===== src/rtl/pipeline_hazard_ctrl_pkg.sv =====
// Shared types and helpers for the pipeline hazard controller: shadow entries,
// memory-wait FSM states and the register-index width.
package pipeline_hazard_ctrl_pkg;

    localparam int unsigned REG_W = 4;

    localparam int unsigned SH_EX    = 0;
    localparam int unsigned SH_MEM   = 1;
    localparam int unsigned SH_WB    = 2;
    localparam int unsigned SH_DEPTH = 3;

    typedef struct packed {
        logic             valid;
        logic [REG_W-1:0] dest;
        logic             wbEn;
        logic             memRead;
    } shadow_t;

    typedef enum logic {
        ST_IDLE = 1'b0,
        ST_WAIT = 1'b1
    } mem_state_e;

    function automatic logic dest_match(
        input shadow_t          e,
        input logic             use1,
        input logic [REG_W-1:0] src1,
        input logic             use2,
        input logic [REG_W-1:0] src2
    );
        return e.valid & e.wbEn &
               ((use1 & (src1 == e.dest)) | (use2 & (src2 == e.dest)));
    endfunction

endpackage


===== src/rtl/pipeline_hazard_ctrl_sat_counter.sv =====
// Saturating up-counter with asynchronous active-low clear.
module sat_counter #(
    parameter int unsigned CNT_W = 16
) (
    input  logic             clk,
    input  logic             rst_n,
    input  logic             inc,
    output logic [CNT_W-1:0] count
);

    logic [CNT_W-1:0] count_q;
    logic [CNT_W-1:0] count_d;

    always_comb begin
        count_d = count_q;
        if (inc && (count_q != '1)) begin
            count_d = count_q + 1'b1;
        end
    end

    always_ff @(posedge clk or negedge rst_n) begin
        if (!rst_n) begin
            count_q <= '0;
        end else begin
            count_q <= count_d;
        end
    end

    assign count = count_q;

endmodule


===== src/rtl/pipeline_hazard_ctrl.sv =====
// Stall / bubble / flush / freeze sequencing for the 5-stage pipeline, decided
// from a registered shadow of the EX, MEM and WB writeback info.
module pipeline_hazard_ctrl
    import pipeline_hazard_ctrl_pkg::*;
#(
    parameter int unsigned MEM_TIMEOUT = 64,
    parameter int unsigned CNT_W       = 16
) (
    input  logic             clk,
    input  logic             rst_n,
    input  logic             forward_En,
    input  logic             id_valid,
    input  logic [REG_W-1:0] id_src1,
    input  logic [REG_W-1:0] id_src2,
    input  logic             id_use_src1,
    input  logic             id_use_src2,
    input  logic [REG_W-1:0] id_dest,
    input  logic             id_wbEn,
    input  logic             id_memRead,
    input  logic             branch_taken,
    input  logic             mem_req,
    input  logic             mem_ready,
    output logic             hazard_stall,
    output logic             flush,
    output logic             freeze,
    output logic             mem_timeout,
    output logic [CNT_W-1:0] stall_cnt,
    output logic [CNT_W-1:0] freeze_cnt
);

    localparam int unsigned    WAIT_W    = $clog2(MEM_TIMEOUT + 1);
    localparam logic [WAIT_W-1:0] WAIT_LAST = WAIT_W'(MEM_TIMEOUT - 1);

    shadow_t          pipe_q [SH_DEPTH];
    shadow_t          pipe_d [SH_DEPTH];
    mem_state_e       state_q;
    mem_state_e       state_d;
    logic [WAIT_W-1:0] wait_cnt_q;
    logic [WAIT_W-1:0] wait_cnt_d;
    logic             timeout_q;
    logic             timeout_d;

    logic match_ex;
    logic match_mem;
    logic hazard;
    logic freeze_c;
    logic flush_c;
    logic stall_c;

    // WB is deliberately not matched: the register file writes in the first half-cycle.
    assign match_ex  = id_valid & dest_match(pipe_q[SH_EX],  id_use_src1, id_src1,
                                             id_use_src2, id_src2);
    assign match_mem = id_valid & dest_match(pipe_q[SH_MEM], id_use_src1, id_src1,
                                             id_use_src2, id_src2);

    assign hazard = forward_En ? (match_ex & pipe_q[SH_EX].memRead)
                               : (match_ex | match_mem);

    // Gating by rst_n keeps every output low while reset is asserted.
    assign freeze_c = rst_n & mem_req & ~mem_ready;
    assign flush_c  = rst_n & branch_taken & ~freeze_c;
    assign stall_c  = rst_n & hazard & ~flush_c & ~freeze_c;

    assign freeze       = freeze_c;
    assign flush        = flush_c;
    assign hazard_stall = stall_c;
    assign mem_timeout  = timeout_q;

    always_comb begin
        for (int unsigned i = 0; i < SH_DEPTH; i++) begin
            pipe_d[i] = pipe_q[i];
        end
        if (!freeze_c) begin
            pipe_d[SH_WB]  = pipe_q[SH_MEM];
            pipe_d[SH_MEM] = pipe_q[SH_EX];
            if (flush_c || stall_c) begin
                pipe_d[SH_EX] = '0;
            end else begin
                pipe_d[SH_EX] = '{valid: id_valid, dest: id_dest,
                                  wbEn: id_wbEn, memRead: id_memRead};
            end
        end
    end

    // The wait counter parks at its last value once the sticky flag is due.
    always_comb begin
        state_d    = state_q;
        wait_cnt_d = wait_cnt_q;
        timeout_d  = timeout_q;
        case (state_q)
            ST_IDLE: begin
                if (freeze_c) begin
                    state_d    = ST_WAIT;
                    wait_cnt_d = '0;
                end
            end
            ST_WAIT: begin
                if (wait_cnt_q == WAIT_LAST) begin
                    timeout_d = 1'b1;
                end else begin
                    wait_cnt_d = wait_cnt_q + 1'b1;
                end
                if (mem_ready || !mem_req) begin
                    state_d = ST_IDLE;
                end
            end
            default: state_d = ST_IDLE;
        endcase
    end

    always_ff @(posedge clk or negedge rst_n) begin
        if (!rst_n) begin
            for (int unsigned i = 0; i < SH_DEPTH; i++) begin
                pipe_q[i] <= '0;
            end
            state_q    <= ST_IDLE;
            wait_cnt_q <= '0;
            timeout_q  <= 1'b0;
        end else begin
            for (int unsigned i = 0; i < SH_DEPTH; i++) begin
                pipe_q[i] <= pipe_d[i];
            end
            state_q    <= state_d;
            wait_cnt_q <= wait_cnt_d;
            timeout_q  <= timeout_d;
        end
    end

    sat_counter #(.CNT_W(CNT_W)) u_stall_cnt (
        .clk   (clk),
        .rst_n (rst_n),
        .inc   (stall_c),
        .count (stall_cnt)
    );

    sat_counter #(.CNT_W(CNT_W)) u_freeze_cnt (
        .clk   (clk),
        .rst_n (rst_n),
        .inc   (freeze_c),
        .count (freeze_cnt)
    );

endmodule


===== config.mk =====
export PLATFORM = ihp-sg13g2
export DESIGN_NAME = pipeline_hazard_ctrl
export DESIGN_NICKNAME = d
export VERILOG_FILES = /design/src/rtl/pipeline_hazard_ctrl_pkg.sv /design/src/rtl/pipeline_hazard_ctrl_sat_counter.sv /design/src/rtl/pipeline_hazard_ctrl.sv
export SDC_FILE = /design/constraint.sdc
export NUM_CORES = 1
export LEC_CHECK = 0
export BUFFER_PORTS_ARGS = -buffer_cell sg13g2_buf_2
export CORE_MARGIN = 20
export CORE_UTILIZATION = 59
export DETAILED_ROUTE_END_ITERATION = 7
export PLACE_DENSITY = 0.87
export SYNTH_ARGS = -nofsm -noshare
export SYNTH_HDL_FRONTEND = slang
export SYNTH_SLANG_ARGS = --single-unit

===== constraint.sdc =====
create_clock -name clk -period 2.61 [get_ports clk]
set_input_delay 0.1305 -clock clk [delete_from_list [all_inputs] [get_ports clk]]
set_output_delay 0.1305 -clock clk [all_outputs]
set_load 0.005 [all_outputs]

==> metrics.log, run 1 <==
[metrics] Filler Cell Count: 339
[metrics] Via-to-Cell Ratio: 5.907
[metrics] Die W: 129.9 µm
[metrics] placed wire-length estimate: 6.515 mm
[metrics] Sequential cell area: 2645 µm²
[metrics] Period minus WS final: 1.437 ns
[metrics] Static Leak: 178.4 nW
[metrics] total number of vias: 1908
[metrics] post-place setup slack: 1.273 ns
[metrics] cell area after layout: 5467 µm²
[metrics] Top Ports: 59
[metrics] TritonRoute pass-1 iters: 4
[metrics] Final Hold Slack: 0.07942 ns
[metrics] number of max-fanout violations in the final report: 0
[metrics] VDD IR-drop max: 2.568 mV
[metrics] worst-case clock skew: 0.002850 ns
[metrics] final-report setup violation count: 0
[metrics] commonest cells after routing, fill and taps aside: buf_2, dfrbpq_1, xor2_1
[metrics] kind of critical path: flip-flop to primary output
[metrics] post-placement cell count: 312
[metrics] height of the chip: 129.9 µm
[metrics] root buffer selected by CTS: buf_4
[metrics] overall power after layout: 1.683 mW
[metrics] violation count after the first detailed-route iteration: 109
[metrics] final antenna-violating net count: 0
[metrics] part of the cycle the worst path needs: 55.04%
[metrics] Worst Slack Setup Final: 1.173 ns
[metrics] TritonCTS clock tree: built
[metrics] Post-Place Cell Area: 5325 µm²
[metrics] number of post-CTS setup repair buffers: 0
[metrics] DRC: 0
[metrics] total of flip-flops plus latches after synthesis: 54
[metrics] total die area: 16870 µm²
[metrics] level count of the clock H-tree: 3
[metrics] HP Class: primary input to flip-flop
[metrics] Routed Metal4 length: 88 µm
[metrics] Well-Tap Cells: 0
[metrics] category of the worst setup path launch point: flip-flop
[metrics] area delta synth->final: 14.69%
[metrics] clock input transition at the sequential cells of the worst setup and hold paths: 0.05 ns
[metrics] total area of multi-input combinational cells: 2005 µm²
[metrics] measured slew at the worst slew-check pin: 0.2722 ns
[metrics] number of endpoints with negative hold slack in the final report: 0
[metrics] number of buffers inserted during clock tree synthesis: 9
[metrics] effective utilization at floorplan: 61.41%
[metrics] WL Metal3: 3.127 mm
[metrics] Worst-Skew Late Latency: 0.23 ns
[metrics] mean instance size in the synthesized netlist: 19.45 µm²
[metrics] count of input and output buffers: 58
[metrics] count of synthesis-stage warnings from yosys: 1
[metrics] fraction of layout instances using a drive strength above 1: 23.84%
[metrics] final net count: 346
[metrics] largest fanout on the critical path: 8
[metrics] row cnt: 23
[metrics] Max Transition Viols Final: 0
[metrics] Cell variety after synth: 32
[metrics] Remaining Overflow, GRT: 0
[metrics] outcome: complete, no violations
[metrics] routed len/inst: 25.18 µm
[metrics] final core utilization: 70.43%
[metrics] net count of the mapped netlist: 268
[metrics] power per unit of standard cell area: 307.8 nW/µm²
[metrics] Max-Cap Viols: 0
[metrics] routed wire length: 8.134 mm
[metrics] leading cell type in the layout, fill and taps excluded: buf_2
[metrics] deepest clock path buffer count: 2
[metrics] global-route wire length before repair: 12.71 mm
[metrics] number of standard cells in the final layout excluding fillers: 323
[metrics] core box area: 7762 µm²
[metrics] wire length on Metal2: 4.917 mm
[metrics] maximum clock rate: 0.6961 GHz
[metrics] GRT Total Usage: 6.669%
[metrics] number of instances in the synthesized netlist: 245
[metrics] crit path DAT: 1.31 ns
[metrics] Slew HR: 89.14%
[metrics] post-synthesis instance area: 4766 µm²
[metrics] vias in the first global route: 1974
[metrics] Sink Count: 54
[metrics] initial antenna violation count: 0
[metrics] WP data required: 2.48 ns
[metrics] category of the worst setup path capture point: primary output
[metrics] number of cells upsized or downsized after cts: 0
[metrics] post-cts hold buffer count: 0
[metrics] summed negative setup slack over all endpoints: 0 ns
[metrics] setup repair after global routing missed its margin: no
[metrics] routability cong.: 0.5393
[metrics] sequential-to-total area share from yosys stat: 55.50%
[metrics] maximum number of pins on one net before global-route repair: 9
[metrics] # diodes: 0
[power by group]
part / total, mW / switching [mW] / internal [mW]
clock: 0.298 / 0.169 / 0.129
combinational: 0.131 / 0.0567 / 0.0738
sequential: 1.25 / 0.0517 / 1.20
[critical path, stage by stage (launching register included)]
cell and delay, ns:
dfrbpq_1 0.22, xor2_1 0.11, nor4_1 0.19, a22oi_1 0.15
a21oi_2 0.10, buf_1 0.19, buf_2 0.12
[worst paths after layout]
kind	from	to	slack [ns]	depth (start not counted)
max	pipe_q[19]	hazard_stall	1.17	6
min	id_dest[0]	pipe_q[16]	0.08	2
max reg2reg	pipe_q[19]	u_stall_cnt.count[3]	1.25	7
min reg2reg	wait_cnt_q[6]	wait_cnt_q[6]	0.29	2
max in group asynchronous	rst_n	pipe_q[10]	1.76	4
min in group asynchronous	rst_n	u_freeze_cnt.count[13]	0.32	2
[layer usage]
layer   up-vias  GRT usage, %  share of wire, %
Metal1     1044             -                 -
Metal2      836         18.88                60
Metal3       28         9.128                38
Metal4        0             0               1.1
Metal5        -             0                 0
[logic make-up (layout without fill, tap and decap cells)]
family	after synthesis	in the layout	synth area share, %
flops	54	54	55.50
buf+inv	14	92	2.436
mux	9	9	3.426
compound gates	33	33	7.230
xor+xnor	39	39	11.88
simple gates	96	96	19.53
[sequential cells by signal, summed over array words and instances (netlist names)]
name and flops:
state_q 1, mem_timeout 1, wait_cnt_q 7, u_stall_cnt.count 16, u_freeze_cnt.count 16, pipe_q 13
[final cells by class]
| cell class | count | area share (%) |
|---|---|---|
| inverters | 10 | 0.9957 |
| repair buffers | 71 | 11.35 |
| clock buffers | 9 | 2.390 |
| multi-input cells | 177 | 36.67 |
| flip-flops and latches | 54 | 48.39 |
| clock inverters | 2 | 0.1991 |
[cells in the mapped netlist]
cell type	count	area share (%)
dfrbpq_1	54	56
xor2_1	21	6.4
xnor2_1	18	5.5
nand3_1	16	3.0
and2_1	15	2.9
nand2_1	15	2.3
inv_1	10	1.1
nor2_1	10	1.5
o21ai_1	10	1.9
a21o_1	9	2.4
a21oi_1	9	1.7
mux2_1	9	3.4
nand4_1	6	1.4
nor4_1	5	1.1
a22oi_1	4	0.91
and4_1	4	1.2
nand2b_1	4	0.76
nor3_1	4	0.76
and3_1	3	0.80
nor2b_1	3	0.57
buf_1	2	0.30
buf_8	2	0.99
nand2_2	2	0.46
nor3_2	2	0.69
a21oi_2	1	0.30
and3_2	1	0.27
and4_2	1	0.34
nand2b_2	1	0.30
nand3b_1	1	0.27
nor2_2	1	0.23
nor4_2	1	0.46
or2_1	1	0.19
Power figures use the tool's default switching activity.
==> run 2: changes to the inputs <==
--- a/config.mk
+++ b/config.mk
@@ -5,11 +5,12 @@
 export SDC_FILE = /design/constraint.sdc
 export NUM_CORES = 1
 export LEC_CHECK = 0
+export ABC_AREA = 1
 export BUFFER_PORTS_ARGS = -buffer_cell sg13g2_buf_2
 export CORE_MARGIN = 20
-export CORE_UTILIZATION = 59
+export CORE_UTILIZATION = 51
 export DETAILED_ROUTE_END_ITERATION = 7
-export PLACE_DENSITY = 0.87
+export PLACE_DENSITY = 0.78
 export SYNTH_ARGS = -nofsm -noshare
 export SYNTH_HDL_FRONTEND = slang
 export SYNTH_SLANG_ARGS = --single-unit
==> constraint.sdc (replaced) <==
create_clock -name clk -period 1.15 [get_ports clk]
set_input_delay 0.0575 -clock clk [delete_from_list [all_inputs] [get_ports clk]]
set_output_delay 0.0575 -clock clk [all_outputs]
set_load 0.005 [all_outputs]
==> run 2 against run 1 <==
The flow now finishes with violations (setup timing). Clock power grew to 2.6 times the previous value. Non-clock buffer count rose by 151. Sequential power is 120% higher. Critical endpoint is now u_stall_cnt.count[5]. Largest cell class unchanged.
==> metrics.log, run 2 <==
[metrics] outcome: finished, violations left
[metrics] failing checks: setup timing
[metrics] post-synthesis instance area: 5293 µm² (+11%)
[metrics] final-report setup violation count: 42 (+42)
[metrics] cell count of the worst reg-to-reg path: 14 (+7)
[metrics] R2R Path End: u_stall_cnt.count[5]
[metrics] sequential-to-total area share from yosys stat: 49.98% (-5.5 points)
[metrics] largest family of logic cells by synthesized area: simple AND/OR/NAND/NOR gates
[metrics] number of instances in the synthesized netlist: 359 (+47%)
[metrics] critical register-to-register path startpoint: u_stall_cnt.count[2]
[metrics] deepest clock path buffer count: 2 (unchanged)
[metrics] routability cong.: 0.4866 (-9.8%)
[metrics] share of the synthesized area in the top cell type: 49.98% (-5.5 points)
[metrics] FF-to-FF setup slack: -0.45 ns (-1.70 ns)
[metrics] VDD IR-drop max: 10.37 mV (+300%)
[metrics] CP startpoint: u_stall_cnt.count[2]
[metrics] leading cell type in the layout, fill and taps excluded: buf_1
[metrics] Final Hold Slack: 0.02107 ns (-0.05835 ns)
[metrics] WP data required: 1.27 ns (-1.21 ns)
[metrics] number of max-fanout violations in the final report: 0 (unchanged)
[metrics] count of input and output buffers: 58 (unchanged)
[metrics] commonest cells after routing, fill and taps aside: buf_1, buf_2, inv_1, nand3_1, dfrbpq_1
[metrics] maximum number of pins on one net before global-route repair: 9 (unchanged)
[metrics] Setup crit end: u_stall_cnt.count[5]
[metrics] Slew HR: 89.21% (about the same)
[metrics] Post-synth top cells: nand2_1, dfrbpq_1, inv_1, nand3_1, o21ai_1
[metrics] maximum clock rate: 0.6241 GHz
[metrics] part of the cycle the worst path needs: 139.3%
[metrics] crit path DAT: 1.72 ns (+0.41 ns)
[metrics] final core utilization: 76.58% (+6.1 points)
[metrics] Max-Cap Viols: 0 (unchanged)
[metrics] fraction of layout instances using a drive strength above 1: 30.38% (+6.5 points)
[metrics] DRC: 0 (unchanged)
[metrics] Filler Cell Count: 413 (+22%)
[metrics] final antenna-violating net count: 0 (unchanged)
[metrics] Well-Tap Cells: 0 (unchanged)
[metrics] global-route wire length before repair: 19.02 mm (+50%)
[metrics] Worst Slack Setup Final: -0.4524 ns (-1.626 ns)
[metrics] count of synthesis-stage warnings from yosys: 1 (unchanged)
[metrics] root buffer selected by CTS: buf_4
[metrics] summed negative setup slack over all endpoints: -12.93 ns (-12.93 ns)
[metrics] Cell variety after synth: 21 (-34%)
[metrics] Max Transition Viols Final: 0 (unchanged)
[metrics] overall power after layout: 4.071 mW (+140%)
[metrics] area delta synth->final: 44.02%
[metrics] height of the chip: 141.9 µm (+9.2%)
[metrics] net count of the mapped netlist: 382 (+43%)
[metrics] clock input transition at the sequential cells of the worst setup and hold paths: 0.05 ns (about the same)
[metrics] HP Class: primary input to flip-flop
[metrics] most used flip-flop cell after synthesis: dfrbpq_1
[metrics] number of endpoints with negative hold slack in the final report: 0 (unchanged)
[metrics] Worst-Skew Late Latency: 0.23 ns (about the same)
[metrics] worst-case clock skew: 0.007950 ns (+0.005100 ns)
[metrics] # diodes: 0 (unchanged)
[metrics] final net count: 604 (+75%)
[metrics] vias in the first global route: 3053 (+55%)
[metrics] Remaining Overflow, GRT: 0 (unchanged)
[metrics] TritonCTS clock tree: built
[metrics] Top Ports: 59 (unchanged)
[metrics] biggest area contributors in the synthesized netlist: dfrbpq_1, nand2_1, nand3_1
[metrics] cell area after layout: 7622 µm² (+39%)
[metrics] cell type with the largest total area after synthesis: dfrbpq_1
[metrics] total number of vias: 3234 (+69%)
[metrics] number of buffers inserted during clock tree synthesis: 9 (unchanged)
[metrics] xor and xnor area share after synthesis: 4.937% (-6.9 points)
[metrics] total die area: 20130 µm² (+19%)
[metrics] effective utilization at floorplan: 53.17% (-8.2 points)
[metrics] mean instance size in the synthesized netlist: 14.74 µm² (-24%)
[metrics] setup repair after global routing missed its margin: yes
[metrics] total of flip-flops plus latches after synthesis: 54 (unchanged)
[metrics] placed wire-length estimate: 8.636 mm (+33%)
[metrics] Die W: 141.9 µm (+9.2%)
[metrics] initial antenna violation count: 0 (unchanged)
[metrics] GRT Total Usage: 8.396% (+1.7 points)
[metrics] most frequent cell after synthesis: nand2_1
[metrics] Post-Place Cell Area: 6583 µm² (+24%)
[metrics] Static Leak: 204.2 nW (+14%)
[metrics] category of the worst setup path launch point: flip-flop
[metrics] mux cell area share after synthesis: 0% (-3.4 points)
[metrics] Period minus WS final: 1.602 ns
[metrics] routed len/inst: 22.13 µm (-12%)
[metrics] Sink Count: 54 (unchanged)
[metrics] kind of critical path: flip-flop to flip-flop
[metrics] TritonRoute pass-1 iters: 4 (unchanged)
[metrics] share of the synthesized area in compound gates (AO/OA/AOI/OAI): 9.118% (+1.9 points)
[metrics] largest fanout on the critical path: 8 (unchanged)
[metrics] power per unit of standard cell area: 534.1 nW/µm² (+74%)
[metrics] row cnt: 26 (+13%)
[metrics] routed wire length: 12.97 mm (+59%)
[metrics] post-synthesis simple-gate area fraction: 28.63% (+9.1 points)
[metrics] core box area: 9954 µm² (+28%)
[metrics] level count of the clock H-tree: 3 (unchanged)
[metrics] violation count after the first detailed-route iteration: 265 (+140%)
[metrics] measured slew at the worst slew-check pin: 0.2705 ns (-0.001710 ns)
[metrics] category of the worst setup path capture point: flip-flop
[metrics] Via-to-Cell Ratio: 5.519 (-6.6%)
[run 2: cell count changes in the layout (fill, tap and decap cells not counted), moves of 15 or more]
cell,delta
buf_1,+124
nand2_2,+35
inv_1,+30
nand3_1,+26
nand2_1,+25
and2_1,-15
o21ai_1,+15
xor2_1,-15
[run 2: routing by layer]
layer	vias up	wire length (µm)	global-route usage (%)
Metal2	1430	7328	24.34
Metal1	1671	-	-
Metal3	133	4742	10.83
Metal5	-	0	0
Metal4	0	896	0.1885
[run 2: worst max-delay path, stage by stage (launching register included)]
cell      delay [ns]
dfrbpq_2        0.21
inv_4           0.03
nor3_2          0.09
nand4_1         0.10
buf_2           0.12
nor3_2          0.12
nand4_1         0.17
buf_1           0.11
nor2_2          0.08
nand3_1         0.10
buf_4           0.12
buf_8           0.09
nand3_1         0.04
nand2_1         0.06
nand2_1         0.03
[run 2: worst min-delay path by stage]
stage | from | end | slack, ns | cells after the start
after floorplan | rst_n | mem_timeout | 0.15 | 0
after global placement | id_dest[3] | pipe_q[19] | 0.24 | 3
after detailed placement | id_dest[3] | pipe_q[19] | 0.24 | 3
after CTS | id_valid | pipe_q[20] | 0.01 | 3
after global routing | id_valid | pipe_q[20] | 0.02 | 3
final | id_valid | pipe_q[20] | 0.02 | 3
[run 2: kinds of logic after synthesis]
group                     count (synthesis)
buffers and inverters                    62
DFF                                      54
and+or+nand+nor                         174
xor gates and xnor gates                 18
AOI/OAI and AO/OA                        51
[run 2: per-stage QoR]
step	std cells	worst slack, ns
after floorplan	359	-0.4993
after global placement	499	-0.2878
after detailed placement	499	-0.3976
after CTS	564	-0.3390
after global routing	586	-0.5365
final	586	-0.4524
[run 2: layout make-up]
cell class / count / area (µm²) / area share [%]
sequential: 54 / 2667 / 34.99
multi-input combinational: 243 / 2440 / 32.02
timing repair buffer: 222 / 2036 / 26.71
inverter: 51 / 301.2 / 3.951
clock buffer: 14 / 166.9 / 2.190
clock inverter: 2 / 10.89 / 0.1428
[run 2: what timing repair did]
item | in CTS | in global routing
setup buffers | 45 | 32
endpoints found under the setup margin | 44 | 48
pin swaps | 23 | 28
hold endpoints to repair | 6 | 0
resized for setup | 30 | 41
hold buffers | 6 | 0
[run 2: report_power, final]
part / internal [mW] / switching [mW]
clock: 0.343 / 0.423
sequential: 2.69 / 0.0519
combinational: 0.269 / 0.294
==> run 3: changes to the inputs <==
--- a/config.mk
+++ b/config.mk
@@ -6,11 +6,11 @@
 export NUM_CORES = 1
 export LEC_CHECK = 0
 export ABC_AREA = 1
-export BUFFER_PORTS_ARGS = -buffer_cell sg13g2_buf_2
 export CORE_MARGIN = 20
-export CORE_UTILIZATION = 51
+export CORE_UTILIZATION = 56
 export DETAILED_ROUTE_END_ITERATION = 7
-export PLACE_DENSITY = 0.78
+export DONT_BUFFER_PORTS = 1
+export PLACE_DENSITY = 0.77
 export SYNTH_ARGS = -nofsm -noshare
 export SYNTH_HDL_FRONTEND = slang
 export SYNTH_SLANG_ARGS = --single-unit
==> run 3 against run 2 <==
The flow finishes with violations (fanout limit, setup timing). Combinational power decreased by 24%. Cell area decreased by 9.5%. Die area decreased by 6.5%. Clock skew decreased by 0.0021 ns. Critical path type unchanged. Via count decreased by 13%. Critical path depth decreased by 1. Sequential power about the same. First-iteration DRC count decreased by 12%.
==> metrics.log, run 3 (synthesis results as in run 2) <==
[metrics] outcome: finished, violations left
[metrics] failing checks: fanout limit, setup timing
[metrics] Static Leak: 189.4 nW (-7.3%)
[metrics] WP data required: 1.27 ns (about the same)
[metrics] Top Ports: 59 (unchanged)
[metrics] number of buffers inserted during clock tree synthesis: 9 (unchanged)
[metrics] sum of buffers and inverters on the critical path: 4 (-1)
[metrics] critical-path cell with the highest stage delay: dfrbpq_2
[metrics] total die area: 18830 µm² (-6.5%)
[metrics] WL Metal3: 4.497 mm (-5.2%)
[metrics] final antenna-violating net count: 0 (unchanged)
[metrics] Post-Place Cell Area: 5948 µm² (-9.6%)
[metrics] core box area: 9163 µm² (-7.9%)
[metrics] worst stage delay on the critical path: 0.21 ns (about the same)
[metrics] # diodes: 0 (unchanged)
[metrics] series of cell instances along the critical path: inv_4 > nor3_2 > nand4_1 > buf_1 > nor3_2 > nand4_1 > buf_2 > nor3_2 > nand3_1 > buf_4 > nand2_2 > nand2_2 > nand2_2
[metrics] part of the cycle the worst path needs: 132.1% (-7.2 points)
[metrics] cell area after layout: 6895 µm² (-9.5%)
[metrics] CP startpoint: u_stall_cnt.count[2]
[metrics] number of endpoints with negative hold slack in the final report: 0 (unchanged)
[metrics] global-route wire length before repair: 16.95 mm (-11%)
[metrics] category of the worst setup path capture point: flip-flop
[metrics] category of the worst setup path launch point: flip-flop
[metrics] Max-Cap Viols: 0 (unchanged)
[metrics] number of max-fanout violations in the final report: 1 (+1)
[metrics] root buffer selected by CTS: buf_4
[metrics] Largest delay share family, worst path: simple AND/OR/NAND/NOR gates
[metrics] area delta synth->final: 30.27%
[metrics] Slew HR: 92.75% (+3.5 points)
[metrics] commonest cells after routing, fill and taps aside: buf_1, nand3_1, dfrbpq_1
[metrics] Worst Slack Setup Final: -0.3691 ns (+0.08331 ns)
[metrics] maximum number of pins on one net before global-route repair: 57 (+48)
[metrics] final net count: 513 (-15%)
[metrics] worst-case clock skew: 0.005814 ns (-0.002136 ns)
[metrics] height of the chip: 137.2 µm (-3.3%)
[metrics] kind of critical path: flip-flop to flip-flop
[metrics] wire length on Metal2: 6.345 mm (-13%)
[metrics] maximum clock rate: 0.6583 GHz (+5.5%)
[metrics] Period minus WS final: 1.519 ns (-0.08331 ns)
[metrics] effective utilization at floorplan: 57.76% (+4.6 points)
[metrics] Well-Tap Cells: 0 (unchanged)
[metrics] measured slew at the worst slew-check pin: 0.1818 ns (-0.08873 ns)
[metrics] Hold Startpoint: mem_req
[metrics] deepest clock path buffer count: 2 (unchanged)
[metrics] TritonCTS clock tree: built
[metrics] initial antenna violation count: 0 (unchanged)
[metrics] Via-to-Cell Ratio: 5.699 (+3.3%)
[metrics] TritonRoute pass-1 iters: 4 (unchanged)
[metrics] GRT Total Usage: 7.785% (-0.61 points)
[metrics] violation count after the first detailed-route iteration: 234 (-12%)
[metrics] crit path DAT: 1.64 ns (-0.08 ns)
[metrics] Most Used Layer, Global Route: Metal2
[metrics] Die W: 137.2 µm (-3.3%)
[metrics] Sink Count: 54 (unchanged)
[metrics] DRC: 0 (unchanged)
[metrics] leading cell type in the layout, fill and taps excluded: buf_1
[metrics] Routed Metal4 length: 558 µm (-38%)
[metrics] Worst-Skew Late Latency: 0.23 ns (about the same)
[metrics] largest fanout on the critical path: 5 (-3)
[metrics] clock input transition at the sequential cells of the worst setup and hold paths: 0.05 ns (about the same)
[metrics] fraction of layout instances using a drive strength above 1: 24.24% (-6.1 points)
[metrics] VDD IR-drop max: 3.642 mV (-65%)
[metrics] critical register-to-register path startpoint: u_stall_cnt.count[2]
[metrics] Metal4 capacity usage during global routing: 0.8128% (+0.62 points)
[metrics] vias in the first global route: 2715 (-11%)
[metrics] placed wire-length estimate: 7.740 mm (-10%)
[metrics] GRT Metal3 Usage: 10.76% (-0.065 points)
[metrics] row cnt: 25 (-3.8%)
[metrics] total number of vias: 2821 (-13%)
[metrics] Filler Cell Count: 393 (-4.8%)
[metrics] count of input and output buffers: 0 (-100%)
[metrics] final-report setup violation count: 41 (-2.4%)
[metrics] overall power after layout: 3.934 mW (-3.4%)
[metrics] Remaining Overflow, GRT: 0 (unchanged)
[metrics] power per unit of standard cell area: 570.5 nW/µm² (+6.8%)
[metrics] routability cong.: 0.5241 (+7.7%)
[metrics] level count of the clock H-tree: 3 (unchanged)
[metrics] setup repair after global routing missed its margin: yes
[metrics] HP Class: primary input to flip-flop
[metrics] routed wire length: 11.40 mm (-12%)
[metrics] GR Util Metal2: 21.01% (-3.3 points)
[metrics] routed len/inst: 23.03 µm (+4.1%)
[metrics] Max Transition Viols Final: 0 (unchanged)
==> run 3: cell count changes in the layout (fill, tap and decap cells not counted), sizes merged <==
cell,previous run,this run
dlygate4sd3,6,9
buf,230,136
==> run 3: layer usage <==
layer	vias to the layer above	part of all wire, %
Metal4	0	4.9
Metal3	75	39
Metal1	1486	-
Metal5	-	0
Metal2	1260	56
==> run 3: tightest hold or removal path, stage by stage <==
cell and delay, ns:
nor2b_1 0.07, inv_1 0.06, a21oi_1 0.03
==> run 3: cell type report <==
| type | count | area (µm²) | share of cell area [%] |
|---|---|---|---|
| Inverter | 51 | 310.3 | 4.500 |
| Sequential cell | 54 | 2667 | 38.68 |
| Multi-Input combinational cell | 243 | 2435 | 35.32 |
| Clock buffer | 14 | 166.9 | 2.421 |
| Clock inverter | 2 | 10.89 | 0.1579 |
| Timing Repair Buffer | 131 | 1305 | 18.92 |
==> run 3: metrics by stage <==
stage	utilization [%]	cells	setup TNS (ns)	setup slack [ns]	hold slack [ns]
2_1_floorplan	-	359	-13.05	-0.4993	0.1545
3_5_place_dp	64.91	435	-10.17	-0.3343	0.1690
6_report	75.25	495	-9.990	-0.3691	0.02576
5_1_grt	75.25	495	-14.82	-0.4653	0.02536
4_1_cts	71.78	482	-8.139	-0.3129	-0.06425
3_3_place_gp	64.91	435	-9.228	-0.3089	0.1647
==> run 3: timing repair <==
| action | in CTS | in global routing |
|---|---|---|
| gates resized for setup | 33 | 44 |
| setup endpoints to repair | 44 | 49 |
| hold buffers | 8 | 2 |
| setup buffers | 23 | 12 |
| endpoints found under the hold margin | 62 | 54 |
| gates cloned | 0 | 0 |
| pin swaps | 19 | 19 |
==> run 3: final timing paths <==
| path | slack (ns) | to | cells past startpoint |
|---|---|---|---|
| worst max-delay path | -0.37 | u_stall_cnt.count[9] | 13 |
| worst min-delay path | 0.03 | state_q | 3 |
| worst max register to register | -0.37 | u_stall_cnt.count[9] | 13 |
| worst min register to register | 0.29 | wait_cnt_q[6] | 1 |
| max in group asynchronous | 1.05 | u_freeze_cnt.count[1] | 1 |
| min in group asynchronous | 0.06 | u_stall_cnt.count[10] | 1 |
==> run 3: power breakdown <==
group	switching [mW]	internal, mW
Combinational	0.238	0.190
Clock	0.420	0.343
Sequential	0.0519	2.69
